This run uses the ASAP7 PDK with modified .lib files. The gates' delay, capacitance and power values were changed, so the results differ from those of the original ASAP7. The other PDK files (.lef, .gds, wire RC) are unchanged.

### src/rtl/fifo_memory_v2.sv
// fifo_memory_v2: FIFO storage RAM with byte enables, write-first registered read
// or async read, and a DEPTH-cycle zeroing sweep after reset or on request.
module fifo_memory_v2 #(
    parameter int ADDR_SIZE = 4,
    parameter int DATA_SIZE = 8,
    parameter int DEPTH     = 16,
    parameter int RD_REG    = 1
) (
    input  logic                   clk,
    input  logic                   rst,
    input  logic                   clr,
    input  logic                   wr_en,
    input  logic                   full,
    input  logic [ADDR_SIZE-1:0]   wr_addr,
    input  logic [DATA_SIZE/8-1:0] wr_be,
    input  logic [DATA_SIZE-1:0]   wr_data,
    input  logic                   rd_en,
    input  logic [ADDR_SIZE-1:0]   rd_addr,
    output logic [DATA_SIZE-1:0]   rd_data,
    output logic                   rd_valid,
    output logic                   busy
);
    localparam int NB = DATA_SIZE / 8;
    localparam logic [ADDR_SIZE-1:0] LAST = ADDR_SIZE'(DEPTH - 1);

    typedef enum logic {IDLE, CLEAR} state_t;

    state_t               state, state_nx;
    logic [ADDR_SIZE-1:0] cnt, cnt_nx;
    logic [DATA_SIZE-1:0] mem [DEPTH];
    logic                 wr_ok, rd_ok, rd_in;

    always_ff @(posedge clk or posedge rst)
        if (rst) begin
            state <= CLEAR;
            cnt   <= '0;
        end else begin
            state <= state_nx;
            cnt   <= cnt_nx;
        end

    always_comb begin
        state_nx = state;
        cnt_nx   = cnt;
        if (state == IDLE && clr) begin
            state_nx = CLEAR;
            cnt_nx   = '0;
        end else if (state == CLEAR) begin
            cnt_nx = cnt + 1'b1;
            if (cnt == LAST) state_nx = IDLE;
        end
    end

    assign busy  = state == CLEAR;
    assign wr_ok = wr_en && !full && !busy && wr_addr <= LAST;
    assign rd_ok = rd_en && !busy;
    assign rd_in = rd_addr <= LAST;

    // No parallel reset of the array: the sweep owns zeroing while busy
    always_ff @(posedge clk)
        if (busy)
            mem[cnt] <= '0;
        else if (wr_ok)
            for (int i = 0; i < NB; i++)
                if (wr_be[i]) mem[wr_addr][8*i +: 8] <= wr_data[8*i +: 8];

    if (RD_REG != 0) begin : g_reg
        logic [DATA_SIZE-1:0] word, q;
        logic                 v;
        // Write-first merge so a same-cycle write is visible to the read
        always_comb begin
            word = rd_in ? mem[rd_addr] : '0;
            for (int i = 0; i < NB; i++)
                if (wr_ok && wr_addr == rd_addr && wr_be[i]) word[8*i +: 8] = wr_data[8*i +: 8];
        end
        always_ff @(posedge clk or posedge rst)
            if (rst) begin
                q <= '0;
                v <= 1'b0;
            end else begin
                v <= rd_ok;
                if (rd_ok) q <= word;
            end
        assign rd_data  = q;
        assign rd_valid = v;
    end else begin : g_comb
        assign rd_data  = rd_in ? mem[rd_addr] : '0;
        assign rd_valid = rd_ok;
    end
endmodule
### config.mk
export PLATFORM = asap7
export DESIGN_NAME = fifo_memory_v2
export DESIGN_NICKNAME = d
export VERILOG_FILES = /design/src/rtl/fifo_memory_v2.sv
export SDC_FILE = /design/constraint.sdc
export NUM_CORES = 1
export LEC_CHECK = 0
export BUFFER_PORTS_ARGS = -buffer_cell BUFx2_ASAP7_75t_R
export CORE_ASPECT_RATIO = 2
export CORE_MARGIN = 0.5
export CORE_UTILIZATION = 55
export CORNER = TC
export CTS_CLUSTER_SIZE = 25
export DETAILED_ROUTE_END_ITERATION = 10
export PLACE_DENSITY = 0.77
export RECOVER_POWER = 25
export SYNTH_ARGS = -nofsm -noshare
export SYNTH_HDL_FRONTEND = slang
export SYNTH_SLANG_ARGS = --single-unit
export TC_NLDM_LIB_FILES = /design/modified/asap7sc7p5t_AO_RVT_TT_nldm_211120.lib /design/modified/asap7sc7p5t_INVBUF_RVT_TT_nldm_220122.lib /design/modified/asap7sc7p5t_OA_RVT_TT_nldm_211120.lib /design/modified/asap7sc7p5t_SIMPLE_RVT_TT_nldm_211120.lib /design/modified/asap7sc7p5t_SEQ_RVT_TT_nldm_220123.lib
### constraint.sdc
# times in ps, capacitances in fF
create_clock -name clk -period 300 [get_ports clk]
set_input_delay 30 -clock clk [delete_from_list [all_inputs] [get_ports clk]]
set_output_delay 30 -clock clk [all_outputs]
set_load 5 [all_outputs]
### asap7_excerpts/config.mk
# Excerpt of asap7/config.mk
# A value set with ?= is a default, which the design's own settings replace.
export DONT_USE_CELLS          = *x1p*_ASAP7* *xp*_ASAP7*
export DONT_USE_CELLS          += SDF* ICG*
export PLACE_DENSITY ?= 0.60
export MIN_ROUTING_LAYER       ?= M2
export MIN_CLK_ROUTING_LAYER   ?= M4
export MAX_ROUTING_LAYER       ?= M7
### asap7_excerpts/tech.lef
# Excerpt of asap7/lef/asap7_tech_1x_201209.lef
LAYER M1
  TYPE ROUTING ;
  DIRECTION VERTICAL ;
  PITCH 0.036 ;
  WIDTH 0.018 ;
END M1
LAYER M2
  TYPE ROUTING ;
  DIRECTION HORIZONTAL ;
  WIDTH 0.018 ;
  PITCH 0.045 0.036 ;
END M2
LAYER M3
  TYPE ROUTING ;
  DIRECTION VERTICAL ;
  PITCH 0.036 ;
  WIDTH 0.018 ;
END M3
LAYER M4
  TYPE ROUTING ;
  DIRECTION HORIZONTAL ;
  PITCH 0.048 ;
  WIDTH 0.024 ;
END M4
LAYER M5
  TYPE ROUTING ;
  DIRECTION VERTICAL ;
  PITCH 0.048 ;
  WIDTH 0.024 ;
END M5
LAYER M6
  TYPE ROUTING ;
  DIRECTION HORIZONTAL ;
  PITCH 0.064 ;
  WIDTH 0.032 ;
END M6
LAYER M7
  TYPE ROUTING ;
  DIRECTION VERTICAL ;
  PITCH 0.064 ;
  WIDTH 0.032 ;
  TYPE ROUTING ;
  DIRECTION VERTICAL ;
END M7
# Excerpt of asap7/lef/asap7sc7p5t_28_R_1x_220121a.lef
SITE asap7sc7p5t
  CLASS CORE ;
  SIZE 0.054 BY 0.270 ;
END asap7sc7p5t
### asap7_excerpts/setRC.tcl
# Excerpt of asap7/setRC.tcl
# Resistance in kohm and capacitance in fF, per um of wire. Final timing uses extracted values instead.
set_layer_rc -layer M2 -resistance 4.62311E-02 -capacitance 1.84542E-01
set_layer_rc -layer M3 -resistance 3.63251E-02 -capacitance 1.53955E-01
set_layer_rc -layer M4 -resistance 2.03083E-02 -capacitance 1.89434E-01
set_layer_rc -layer M5 -resistance 1.93005E-02 -capacitance 1.71593E-01
set_layer_rc -layer M6 -resistance 1.18619E-02 -capacitance 1.76146E-01
set_layer_rc -layer M7 -resistance 1.25311E-02 -capacitance 1.47030E-01
set_wire_rc -signal -resistance 3.23151E-02 -capacitance 1.73323E-01
set_wire_rc -clock -resistance 5.13971E-02 -capacitance 1.44549E-01
### asap7_excerpts/modified/cells.lib
/* Modified .lib (not the original ASAP7 values) */
/* An excerpt, not the whole library; the values are the modified ones that the flow read. It holds,
   for a selection of cell families, the type with the most instances after synthesis. It also
   covers part of the worst setup path after synthesis. Some of that path's arcs have their delay
   table, with only the index points near the path's slews and loads. Further tables are examples,
   with their first few index points only. All files have the units and conditions of the first.
   Everything else is left out. */
/* /design/modified/asap7sc7p5t_AO_RVT_TT_nldm_211120.lib (modified) */
library (asap7sc7p5t_AO_RVT_TT_nldm_211120) {
  delay_model : table_lookup;
  capacitive_load_unit (1,ff);
  leakage_power_unit : "1pW";
  time_unit : "1ps";
  voltage_unit : "1V";
  input_threshold_pct_fall : 50;
  input_threshold_pct_rise : 50;
  nom_voltage : 0.7;
  output_threshold_pct_fall : 50;
  output_threshold_pct_rise : 50;
  slew_lower_threshold_pct_fall : 10;
  slew_lower_threshold_pct_rise : 10;
  slew_upper_threshold_pct_fall : 90;
  slew_upper_threshold_pct_rise : 90;
  lu_table_template (delay_template_7x7_x1) {
    variable_1 : input_net_transition;
    variable_2 : total_output_net_capacitance;
  }
  power_lut_template (power_template_7x7_x1) {
    variable_1 : input_transition_time;
    variable_2 : total_output_net_capacitance;
  }
  cell (AO21x1_ASAP7_75t_R) {
    area : 0.08748;
    leakage_power () {
      value : 104.346;
    }
    pin (Y) {
      direction : output;
      function : "(A1 * A2) + (B)";
      max_capacitance : 46.08;
      timing () {
        related_pin : "A1";
        timing_sense : positive_unate;
        timing_type : combinational;
        cell_rise (delay_template_7x7_x1) {
          index_1 ("5, 10, 20");
          index_2 ("0.72, 1.44, 2.88");
          values ( \
            "15.3139, 18.3197, 23.7814", \
            "16.3315, 19.3358, 24.7925", \
            "18.2006, 21.2081, 26.6759" \
          );
        }
      }
      internal_power () {
        related_pin : "B";
        when : "(!A1 * !A2)";
        rise_power (power_template_7x7_x1) {
          index_1 ("5, 10");
          index_2 ("0.72, 1.44, 2.88");
          values ( \
            "0.102083, 0.106177, 0.109529", \
            "0.0978811, 0.101744, 0.10522" \
          );
        }
      }
    }
    pin (A1) {
      direction : input;
      capacitance : 0.750634;
    }
    pin (A2) {
      direction : input;
      capacitance : 0.769527;
    }
    pin (B) {
      direction : input;
      capacitance : 0.770495;
    }
  }
}
/* /design/modified/asap7sc7p5t_INVBUF_RVT_TT_nldm_220122.lib (modified) */
library (asap7sc7p5t_INVBUF_RVT_TT_nldm_211120) {
  lu_table_template (delay_template_7x7_x1) {
    variable_1 : input_net_transition;
    variable_2 : total_output_net_capacitance;
  }
  cell (BUFx2_ASAP7_75t_R) {
    area : 0.0729;
    leakage_power () {
      value : 69.5773;
    }
    pin (Y) {
      direction : output;
      function : "A";
      max_capacitance : 92.16;
    }
    pin (A) {
      direction : input;
      capacitance : 0.603735;
    }
  }
  cell (BUFx6f_ASAP7_75t_R) {
    area : 0.1458;
    pin (Y) {
      direction : output;
      function : "A";
      max_capacitance : 184.32;
      timing () {
        related_pin : "A";
        timing_sense : positive_unate;
        timing_type : combinational;
        cell_rise (delay_template_7x7_x1) {
          index_1 ("40, 80");
          index_2 ("5.76, 11.52");
          values ( \
            "22.5683, 26.1269", \
            "28.3064, 31.9269" \
          );
        }
      }
    }
    pin (A) {
      direction : input;
      capacitance : 1.35924;
    }
  }
  cell (INVx1_ASAP7_75t_R) {
    area : 0.04374;
    leakage_power () {
      value : 34.2764;
    }
    pin (Y) {
      direction : output;
      function : "!A";
      max_capacitance : 46.08;
      timing () {
        related_pin : "A";
        timing_sense : negative_unate;
        timing_type : combinational;
        cell_rise (delay_template_7x7_x1) {
          index_1 ("5, 10, 20");
          index_2 ("0.72, 1.44, 2.88");
          values ( \
            "9.39372, 13.3841, 21.1827", \
            "11.8311, 15.7976, 23.5455", \
            "15.7668, 20.7653, 28.7839" \
          );
        }
      }
    }
    pin (A) {
      direction : input;
      capacitance : 0.700519;
    }
  }
}
/* /design/modified/asap7sc7p5t_OA_RVT_TT_nldm_211120.lib (modified) */
library (asap7sc7p5t_OA_RVT_TT_nldm_211120) {
  lu_table_template (delay_template_7x7_x1) {
    variable_1 : input_net_transition;
    variable_2 : total_output_net_capacitance;
  }
  cell (OA21x2_ASAP7_75t_R) {
    area : 0.10206;
    leakage_power () {
      value : 156.483;
    }
    pin (Y) {
      direction : output;
      function : "(A1 * B) + (A2 * B)";
      max_capacitance : 92.16;
    }
    pin (A1) {
      direction : input;
      capacitance : 0.854213;
    }
    pin (A2) {
      direction : input;
      capacitance : 0.900732;
    }
    pin (B) {
      direction : input;
      capacitance : 0.881887;
    }
  }
  cell (OAI21x1_ASAP7_75t_R) {
    area : 0.11664;
    pin (Y) {
      direction : output;
      function : "(!A1 * !A2) + (!B)";
      max_capacitance : 46.08;
      timing () {
        related_pin : "A1";
        timing_sense : negative_unate;
        timing_type : combinational;
        cell_rise (delay_template_7x7_x1) {
          index_1 ("5, 10, 20");
          index_2 ("2.88, 5.76, 11.52");
          values ( \
            "21.0977, 33.6279, 58.607", \
            "22.8687, 35.3586, 60.3799", \
            "26.5824, 39.056, 63.9672" \
          );
        }
      }
    }
    pin (A1) {
      direction : input;
      capacitance : 1.7131;
    }
    pin (A2) {
      direction : input;
      capacitance : 1.46685;
    }
    pin (B) {
      direction : input;
      capacitance : 1.92606;
    }
  }
}
/* /design/modified/asap7sc7p5t_SIMPLE_RVT_TT_nldm_211120.lib (modified) */
library (asap7sc7p5t_SIMPLE_RVT_TT_nldm_211120) {
  lu_table_template (delay_template_7x7_x1) {
    variable_1 : input_net_transition;
    variable_2 : total_output_net_capacitance;
  }
  power_lut_template (power_template_7x7_x1) {
    variable_1 : input_transition_time;
    variable_2 : total_output_net_capacitance;
  }
  cell (AND3x1_ASAP7_75t_R) {
    area : 0.08748;
    leakage_power () {
      value : 50.38;
    }
    pin (Y) {
      direction : output;
      function : "(A * B * C)";
      max_capacitance : 46.08;
    }
    pin (A) {
      direction : input;
      capacitance : 0.807964;
    }
    pin (B) {
      direction : input;
      capacitance : 0.757631;
    }
    pin (C) {
      direction : input;
      capacitance : 0.756637;
    }
  }
  cell (AND3x4_ASAP7_75t_R) {
    area : 0.20412;
    pin (Y) {
      direction : output;
      function : "(A * B * C)";
      max_capacitance : 184.32;
      timing () {
        related_pin : "C";
        timing_sense : positive_unate;
        timing_type : combinational;
        cell_fall (delay_template_7x7_x1) {
          index_1 ("5, 10, 20, 40");
          index_2 ("2.88, 5.76");
          values ( \
            "28.8654, 32.5548", \
            "30.6204, 34.3107", \
            "34.3288, 38.0328", \
            "42.2814, 45.9566" \
          );
        }
      }
    }
    pin (A) {
      direction : input;
      capacitance : 1.36303;
    }
    pin (B) {
      direction : input;
      capacitance : 1.30539;
    }
    pin (C) {
      direction : input;
      capacitance : 1.34916;
    }
  }
  cell (NAND2x1_ASAP7_75t_R) {
    area : 0.08748;
    leakage_power () {
      value : 52.0042;
    }
    pin (Y) {
      direction : output;
      function : "(!A) + (!B)";
      max_capacitance : 46.08;
      internal_power () {
        related_pin : "B";
        rise_power (power_template_7x7_x1) {
          index_1 ("5, 10");
          index_2 ("0.72, 1.44, 2.88");
          values ( \
            "0.16675, 0.173383, 0.178755", \
            "0.16019, 0.165387, 0.171398" \
          );
        }
      }
    }
    pin (A) {
      direction : input;
      capacitance : 1.29714;
    }
    pin (B) {
      direction : input;
      capacitance : 1.29733;
    }
  }
  cell (NAND2x2_ASAP7_75t_R) {
    area : 0.1458;
    pin (Y) {
      direction : output;
      function : "(!A) + (!B)";
      max_capacitance : 92.16;
      timing () {
        related_pin : "B";
        timing_sense : negative_unate;
        timing_type : combinational;
        cell_fall (delay_template_7x7_x1) {
          index_1 ("10, 20");
          index_2 ("2.88, 5.76, 11.52");
          values ( \
            "13.8193, 19.3804, 30.3077", \
            "17.5225, 23.6032, 34.4264" \
          );
        }
      }
    }
    pin (A) {
      direction : input;
      capacitance : 2.51789;
    }
    pin (B) {
      direction : input;
      capacitance : 2.67177;
    }
  }
  cell (NOR2x1_ASAP7_75t_R) {
    area : 0.08748;
    leakage_power () {
      value : 64.8296;
    }
    pin (Y) {
      direction : output;
      function : "(!A * !B)";
      max_capacitance : 46.08;
      timing () {
        related_pin : "A";
        timing_sense : negative_unate;
        timing_type : combinational;
        cell_rise (delay_template_7x7_x1) {
          index_1 ("5, 10, 20");
          index_2 ("0.72, 1.44");
          values ( \
            "9.49606, 12.3667", \
            "11.0345, 13.9278", \
            "13.4771, 16.6966" \
          );
        }
      }
    }
    pin (A) {
      direction : input;
      capacitance : 1.09148;
    }
    pin (B) {
      direction : input;
      capacitance : 1.10873;
    }
  }
  cell (OR3x1_ASAP7_75t_R) {
    area : 0.08748;
    leakage_power () {
      value : 61.2476;
    }
    pin (Y) {
      direction : output;
      function : "(A) + (B) + (C)";
      max_capacitance : 46.08;
      timing () {
        related_pin : "A";
        timing_sense : positive_unate;
        timing_type : combinational;
        cell_rise (delay_template_7x7_x1) {
          index_1 ("5, 10");
          index_2 ("0.72, 1.44, 2.88");
          values ( \
            "14.6352, 18.0015, 24.3988", \
            "16.4784, 19.8384, 26.2458" \
          );
        }
      }
    }
    pin (A) {
      direction : input;
      capacitance : 0.875433;
    }
    pin (B) {
      direction : input;
      capacitance : 0.818532;
    }
    pin (C) {
      direction : input;
      capacitance : 0.818955;
    }
  }
  cell (TIEHIx1_ASAP7_75t_R) {
    area : 0.04374;
    leakage_power () {
      value : 0.727771;
    }
    pin (H) {
      direction : output;
      function : "1";
    }
  }
  cell (XOR2x2_ASAP7_75t_R) {
    area : 0.16038;
    leakage_power () {
      value : 189.043;
    }
    pin (Y) {
      direction : output;
      function : "(A * !B) + (!A * B)";
      max_capacitance : 92.16;
      timing () {
        related_pin : "A";
        timing_sense : positive_unate;
        timing_type : combinational;
        when : "!B";
        cell_rise (delay_template_7x7_x1) {
          index_1 ("5, 10, 20");
          index_2 ("1.44, 2.88");
          values ( \
            "27.9968, 32.7449", \
            "29.4629, 34.2077", \
            "32.1814, 36.9041" \
          );
        }
      }
    }
    pin (A) {
      direction : input;
      capacitance : 1.19709;
    }
    pin (B) {
      direction : input;
      capacitance : 1.26364;
    }
  }
}
/* /design/modified/asap7sc7p5t_SEQ_RVT_TT_nldm_220123.lib (modified) */
library (asap7sc7p5t_SEQ_RVT_TT_nldm_220123) {
  lu_table_template (delay_template_7x7) {
    variable_1 : input_net_transition;
    variable_2 : total_output_net_capacitance;
  }
  power_lut_template (passive_power_template_7x1) {
    variable_1 : input_transition_time;
  }
  cell (DFFASRHQNx1_ASAP7_75t_R) {
    area : 0.37908;
    pin (QN) {
      direction : output;
      function : "IQN";
      max_capacitance : 46.08;
      timing () {
        related_pin : "CLK";
        timing_sense : non_unate;
        timing_type : rising_edge;
        cell_fall (delay_template_7x7) {
          index_1 ("5, 10, 20");
          index_2 ("1.44, 2.88");
          values ( \
            "49.9944, 57.8058", \
            "51.4778, 59.293", \
            "54.3665, 62.1833" \
          );
        }
      }
    }
    pin (CLK) {
      direction : input;
      capacitance : 0.717493;
    }
    pin (D) {
      direction : input;
      capacitance : 0.870602;
    }
    pin (RESETN) {
      direction : input;
      capacitance : 1.14667;
    }
    pin (SETN) {
      direction : input;
      capacitance : 1.67315;
    }
    ff (IQN,IQNN) {
      clear : "!SETN";
      clocked_on : "CLK";
      next_state : "!D";
      preset : "!RESETN";
    }
  }
  cell (DFFHQNx1_ASAP7_75t_R) {
    area : 0.2916;
    leakage_power () {
      value : 156.221;
    }
    pin (QN) {
      direction : output;
      function : "IQN";
      max_capacitance : 46.08;
    }
    pin (CLK) {
      direction : input;
      capacitance : 0.735841;
      internal_power () {
        when : "(!D * !QN)";
        fall_power (passive_power_template_7x1) {
          index_1 ("5, 10, 20");
          values ( \
            "0.619744, 0.616037, 0.609666" \
          );
        }
      }
    }
    pin (D) {
      direction : input;
      capacitance : 0.866174;
    }
    ff (IQN,IQNN) {
      clocked_on : "CLK";
      next_state : "!D";
    }
  }
}
(results with the modified .lib)
Cells and area after synthesis, for the excerpt's cell types
{"cell": "DFFHQNx1", "count": 128, "total_area_um2": 37.325}
{"cell": "NAND2x1", "count": 127, "total_area_um2": 11.110}
{"cell": "AO21x1", "count": 104, "total_area_um2": 9.098}
{"cell": "OA21x2", "count": 84, "total_area_um2": 8.573}
{"cell": "INVx1", "count": 75, "total_area_um2": 3.280}
{"cell": "AND3x1", "count": 50, "total_area_um2": 4.374}
{"cell": "BUFx2", "count": 46, "total_area_um2": 3.353}
{"cell": "NOR2x1", "count": 24, "total_area_um2": 2.100}
{"cell": "DFFASRHQNx1", "count": 14, "total_area_um2": 5.307}
{"cell": "NAND2x2", "count": 11, "total_area_um2": 1.604}
{"cell": "OR3x1", "count": 9, "total_area_um2": 0.787}
{"cell": "OAI21x1", "count": 6, "total_area_um2": 0.700}
{"cell": "BUFx6f", "count": 5, "total_area_um2": 0.729}
{"cell": "XOR2x2", "count": 4, "total_area_um2": 0.642}
{"cell": "AND3x4", "count": 1, "total_area_um2": 0.204}
{"cell": "TIEHIx1", "count": 1, "total_area_um2": 0.044}
{"cell": "other types (25)", "count": 133, "total_area_um2": 15.586}
{"cell": "total", "count": 822, "total_area_um2": 104.816}

Worst setup path after synthesis, arc by arc
Ideal clock, no wire load.
{"block": "synth_launch", "path_kind": "register to register", "launch_clk_at_ps": 0.0}
{"cell": "DFFASRHQNx1", "pins": "CLK -> QN", "edge_in_out": "rise -> fall", "input_slew_ps": 0.0, "load_cap_fF": 2.65, "arc_delay_ps": 55.0}
{"cell": "BUFx12f", "pins": "A -> Y", "edge_in_out": "fall -> fall", "input_slew_ps": 31.4, "load_cap_fF": 10.56, "arc_delay_ps": 22.4}
{"cell": "AND2x4", "pins": "A -> Y", "edge_in_out": "fall -> fall", "input_slew_ps": 10.2, "load_cap_fF": 5.51, "arc_delay_ps": 25.1}
{"cell": "AND3x4", "pins": "C -> Y", "edge_in_out": "fall -> fall", "input_slew_ps": 14.8, "load_cap_fF": 5.09, "arc_delay_ps": 35.2}
{"cell": "BUFx6f", "pins": "A -> Y", "edge_in_out": "fall -> fall", "input_slew_ps": 16.5, "load_cap_fF": 8.25, "arc_delay_ps": 19.8}
{"cell": "OAI21x1", "pins": "A1 -> Y", "edge_in_out": "fall -> rise", "input_slew_ps": 11.7, "load_cap_fF": 6.70, "arc_delay_ps": 40.1}
{"cell": "BUFx6f", "pins": "A -> Y", "edge_in_out": "rise -> rise", "input_slew_ps": 73.7, "load_cap_fF": 11.39, "arc_delay_ps": 30.9}
{"cell": "NAND2x2", "pins": "B -> Y", "edge_in_out": "rise -> fall", "input_slew_ps": 18.7, "load_cap_fF": 3.31, "arc_delay_ps": 17.9}
{"cell": "BUFx3", "pins": "A -> Y", "edge_in_out": "fall -> fall", "input_slew_ps": 23.7, "load_cap_fF": 9.27, "arc_delay_ps": 27.5}
{"cell": "NAND2x1", "pins": "B -> Y", "edge_in_out": "fall -> rise", "input_slew_ps": 21.0, "load_cap_fF": 0.88, "arc_delay_ps": 18.9}
{"cell": "OA21x2", "pins": "B -> Y", "edge_in_out": "rise -> rise", "input_slew_ps": 24.1, "load_cap_fF": 0.87, "arc_delay_ps": 27.5}
{"block": "synth_capture", "arrival_time_ps": 320.6, "required_ps": 282.6, "slack_ps": -38.0}

(results with the modified .lib)
==> flow_summary_export.csv <==
group,metric,value,unit
routing,detail_route.iter0.violations,157,
floorplan,fp.coreArea,189,µm²
timing,slew_violations,0,
global_routing,grt_pass1_wl,3590,µm
floorplan,start_util,55.5,%
clock_network,clock-root-buffer,"BUFx4",
worst_setup_path,slowest_stage,"DFFASRHQNx1",
placement,dp_hpwl,1530,µm
routing,route.antenna.remaining_nets,0,
hold_path,holdCritPathClass,"input port to async pin",
yosys,postSynthCellCount,822,
layout,antenna_cells,0,
yosys,synth_simple_gate_area_share,23.5,%
timing,f_max,3000,MHz
floorplan,design.portCount,33,
worst_setup_path,cp-end-kind,"flop",
pwr,p_leak,86.8,nW
routing,drc,0,
worst_setup_path,worst-setup-path-type,"flop to flop",
global_routing,globalRouteOverflowTotal,0,
yosys,yosysMostFrequentCell,"DFFHQNx1",
timing,fin_crit,333,ps
timing,finClkSkew,8.42,ps
worst_setup_path,worst-endpoint-arrival,397,ps
floorplan,rows,72,
timing,worst_slack,-32.8,ps
clock_network,insertion_delay,76,ps
yosys,post_synth_xor_area_fraction,0.918,%
yosys,synth_warnings,1,
worst_setup_path,timing.critical_path.cells,"NAND2x2 > OR4x1 > AO32x1 > OR2x2 > OR4x2 > OA221x2",
routing,drt-vias-per-instance,7.04,
layout,number_of_nets_at_the_end_of_the_flow,1008,
worst_setup_path,delay_of_the_slowest_cell_on_the_worst_path,68,ps
floorplan,die_height,20.5,µm
worst_setup_path,cp.required,364,ps
placement,routabilityCongestion,0.590,
yosys,synth_top_cell_area_share,35.6,%
yosys,postSynthAreaPerCell,0.128,µm²
yosys,ys_top_cells_by_count,"128 x DFFHQNx1, 127 x NAND2x1, 104 x AO21x1, 84 x OA21x2, 75 x INVx1",
layout,ff_latch_area,42.6,µm²
routing,routed-via-count,8040,
yosys,yosys.cell_types.count,41,
yosys,netlist.top_cell.by_area,"DFFHQNx1",
yosys,synth_compound_area_share,26.4,%
global_routing,groute.usage.overall,13.1,%
clock_network,cts_tree,"done",
timing,tightestPinTransition,93.1,ps
timing,finalSetupViolCount,132,
flow_run,drv.max_cap_violation_count,0,
routing,detailedRoute.firstPassIterationCount,4,
yosys,synthesis.area,105,µm²
clock_network,clk_transition_reported_paths,17,ps
clock_network,clock_tree.htree_level_count,4,
yosys,synth-async-reset-ratio,9.86,%
yosys,yosys.area_share.adder,0,%
clock_network,cts_made_buffers,17,
timing,slew_headroom,70.9,%
routing,finalWirelength,2480,µm
worst_setup_path,path_max_fanout,7,
global_routing,grt_max_degree,30,
layout,final.fill_count,804,
clock_network,clockBufferDepth,2,
clock_network,cts_num_sinks,142,
run_status,failed_checks,"setup timing",
timing,fin_hold_ws,12.4,ps
pwr,pwr_density_cell,26400,nW/µm²
placement,pre_cts_ws,-26.0,ps
pwr,peakVddDrop,0.00861,V
timing,hold_viol_final,0,
floorplan,die_area,221,µm²
floorplan,die_x,10.8,µm
worst_setup_path,critPathLaunchType,"flop",
layout,area_growth_syn_to_layout,31.0,%
yosys,synth_seq_cells,142,
timing,final.period_utilization,111,%
layout,drive_gt1_share,50.2,%
layout,multi_input_area,58.4,µm²
yosys,synth.yosys.seq_area_share,40.7,%
global_routing,number_of_global_route_vias_before_repair,7022,
worst_setup_path,worst-path-buf-inv,0,
yosys,synth_area_leaders,"DFFHQNx1 36%, NAND2x1 11%, AO21x1 8.7%",
yosys,synth_comb_area_leader,"compound AO/OA/AOI/OAI gates",
routing,wire_per_inst,2.17,µm
run_status,run_status,"complete, but fails checks",
yosys,synth-main-ff-cell,"DFFHQNx1",
timing,setup_repair_after_global_routing_missed_its_margin,"yes",
placement,port_buffers,32,
worst_setup_path,crit_family,"simple AND/OR/NAND/NOR gates",
## per-layer routing
metal	routed length (µm)	GRT usage, %	up-vias
M7	6	0	-
M6	1	0	2
M5	67	3.76	2
M4	252	2.48	58
M3	1350	28.0	542
M2	809	29.4	4346
M1	-	-	3090
## sequential cells by signal, indices dropped and copies added, names as in the netlist
register	flops
busy	1
cnt	4
rd_valid	1
rd_data	8
mem	128
## stage by stage
step / cells / TNS [ps] / area [µm²] / power [mW] / utilization (%)
2_1_floorplan: 835 / -714 / 107 / 2.38 / -
3_3_place_gp: 1035 / -1522 / 117 / 2.58 / 62.1
4_1_cts: 1099 / -1553 / 132 / 3.50 / 69.8
5_1_grt: 1142 / -3065 / 137 / 3.71 / 72.7
3_5_place_dp: 1035 / -1712 / 117 / 2.59 / 62.1
6_report: 1142 / -2268 / 137 / 3.63 / 72.7
## final timing paths
check                                 from         end  slack, ps  depth (start not counted)
worst max-delay path                  busy  rd_data[6]        -33                          6
worst min-delay path                   rst      cnt[3]         12                          5
worst max register to register        busy  rd_data[6]        -33                          6
worst min register to register  mem[10][0]  mem[10][0]         66                          2
max in group asynchronous              rst        busy        197                          6
min in group clk                       clr      cnt[3]         13                          5
## report_power, final
part | switching (mW) | leakage (nW) | internal (mW)
combinational | 0.854 | 60.8 | 0.788
sequential | 0.273 | 21.4 | 1.03
clock | 0.329 | 4.69 | 0.350
total | 1.46 | 86.8 | 2.17
## cells in the final DEF, fill, tap and decap left out, types with 3 or more instances in the layout
cell type	synthesis	layout
CKINVDCx5p33	0	3
OA211x2	35	35
BUFx12f	1	4
NAND2x2	11	93
OA21x2	84	84
AO21x1	104	102
BUFx6f	5	59
DFFHQNx1	128	128
BUFx24	0	3
OR3x1	9	9
TIEHIx1	1	14
AND2x4	1	6
NOR2x1	24	24
OR4x1	4	4
DFFASRHQNx1	14	14
AOI22x1	3	3
AO22x1	4	4
OA222x2	4	4
BUFx3	10	82
AND2x2	33	27
INVx3	0	3
INVx2	2	3
AO221x1	4	4
NAND2x1	127	45
AND3x1	50	50
INVx1	75	74
AO32x1	6	6
XOR2x2	4	4
INVx6	0	3
AO222x2	3	3
OAI21x1	6	6
BUFx2	46	43
OA221x2	3	3
BUFx10	0	21
## worst register-to-register path: cells and delay by family, from the launching register on
family	cells	stage delay [ps]
DFF	1	68
and+or+nand+nor	4	175
AOI/OAI and AO/OA	2	79
## cells by family after synthesis
kind of cell,Yosys count
AND/OR/NAND/NOR,269
AO/OA/AOI/OAI,262
flip-flops,142
buffers and inverters,142
XOR/XNOR,6
other,1
## repair_timing
action                     4_1_cts  5_1_grt
gates resized for setup         88       49
hold buffers                     4        2
setup buffers                   22       43
cloned                           6        4
setup endpoints to repair      128      135
hold endpoints to repair         7        5
pin swaps                       25       43
## area by class of cell
| class | count | area share (%) |
|---|---|---|
| inverter | 77 | 2.48 |
| tie | 14 | 0.446 |
| clock inverter | 11 | 1.44 |
| clock buffer | 21 | 3.49 |
| timing repair buffer | 196 | 15.5 |
| tap | 144 | 3.06 |
| multi-input combinational | 537 | 42.5 |
| sequential | 142 | 31.0 |
No activity file was read; power rests on OpenSTA's default activity.
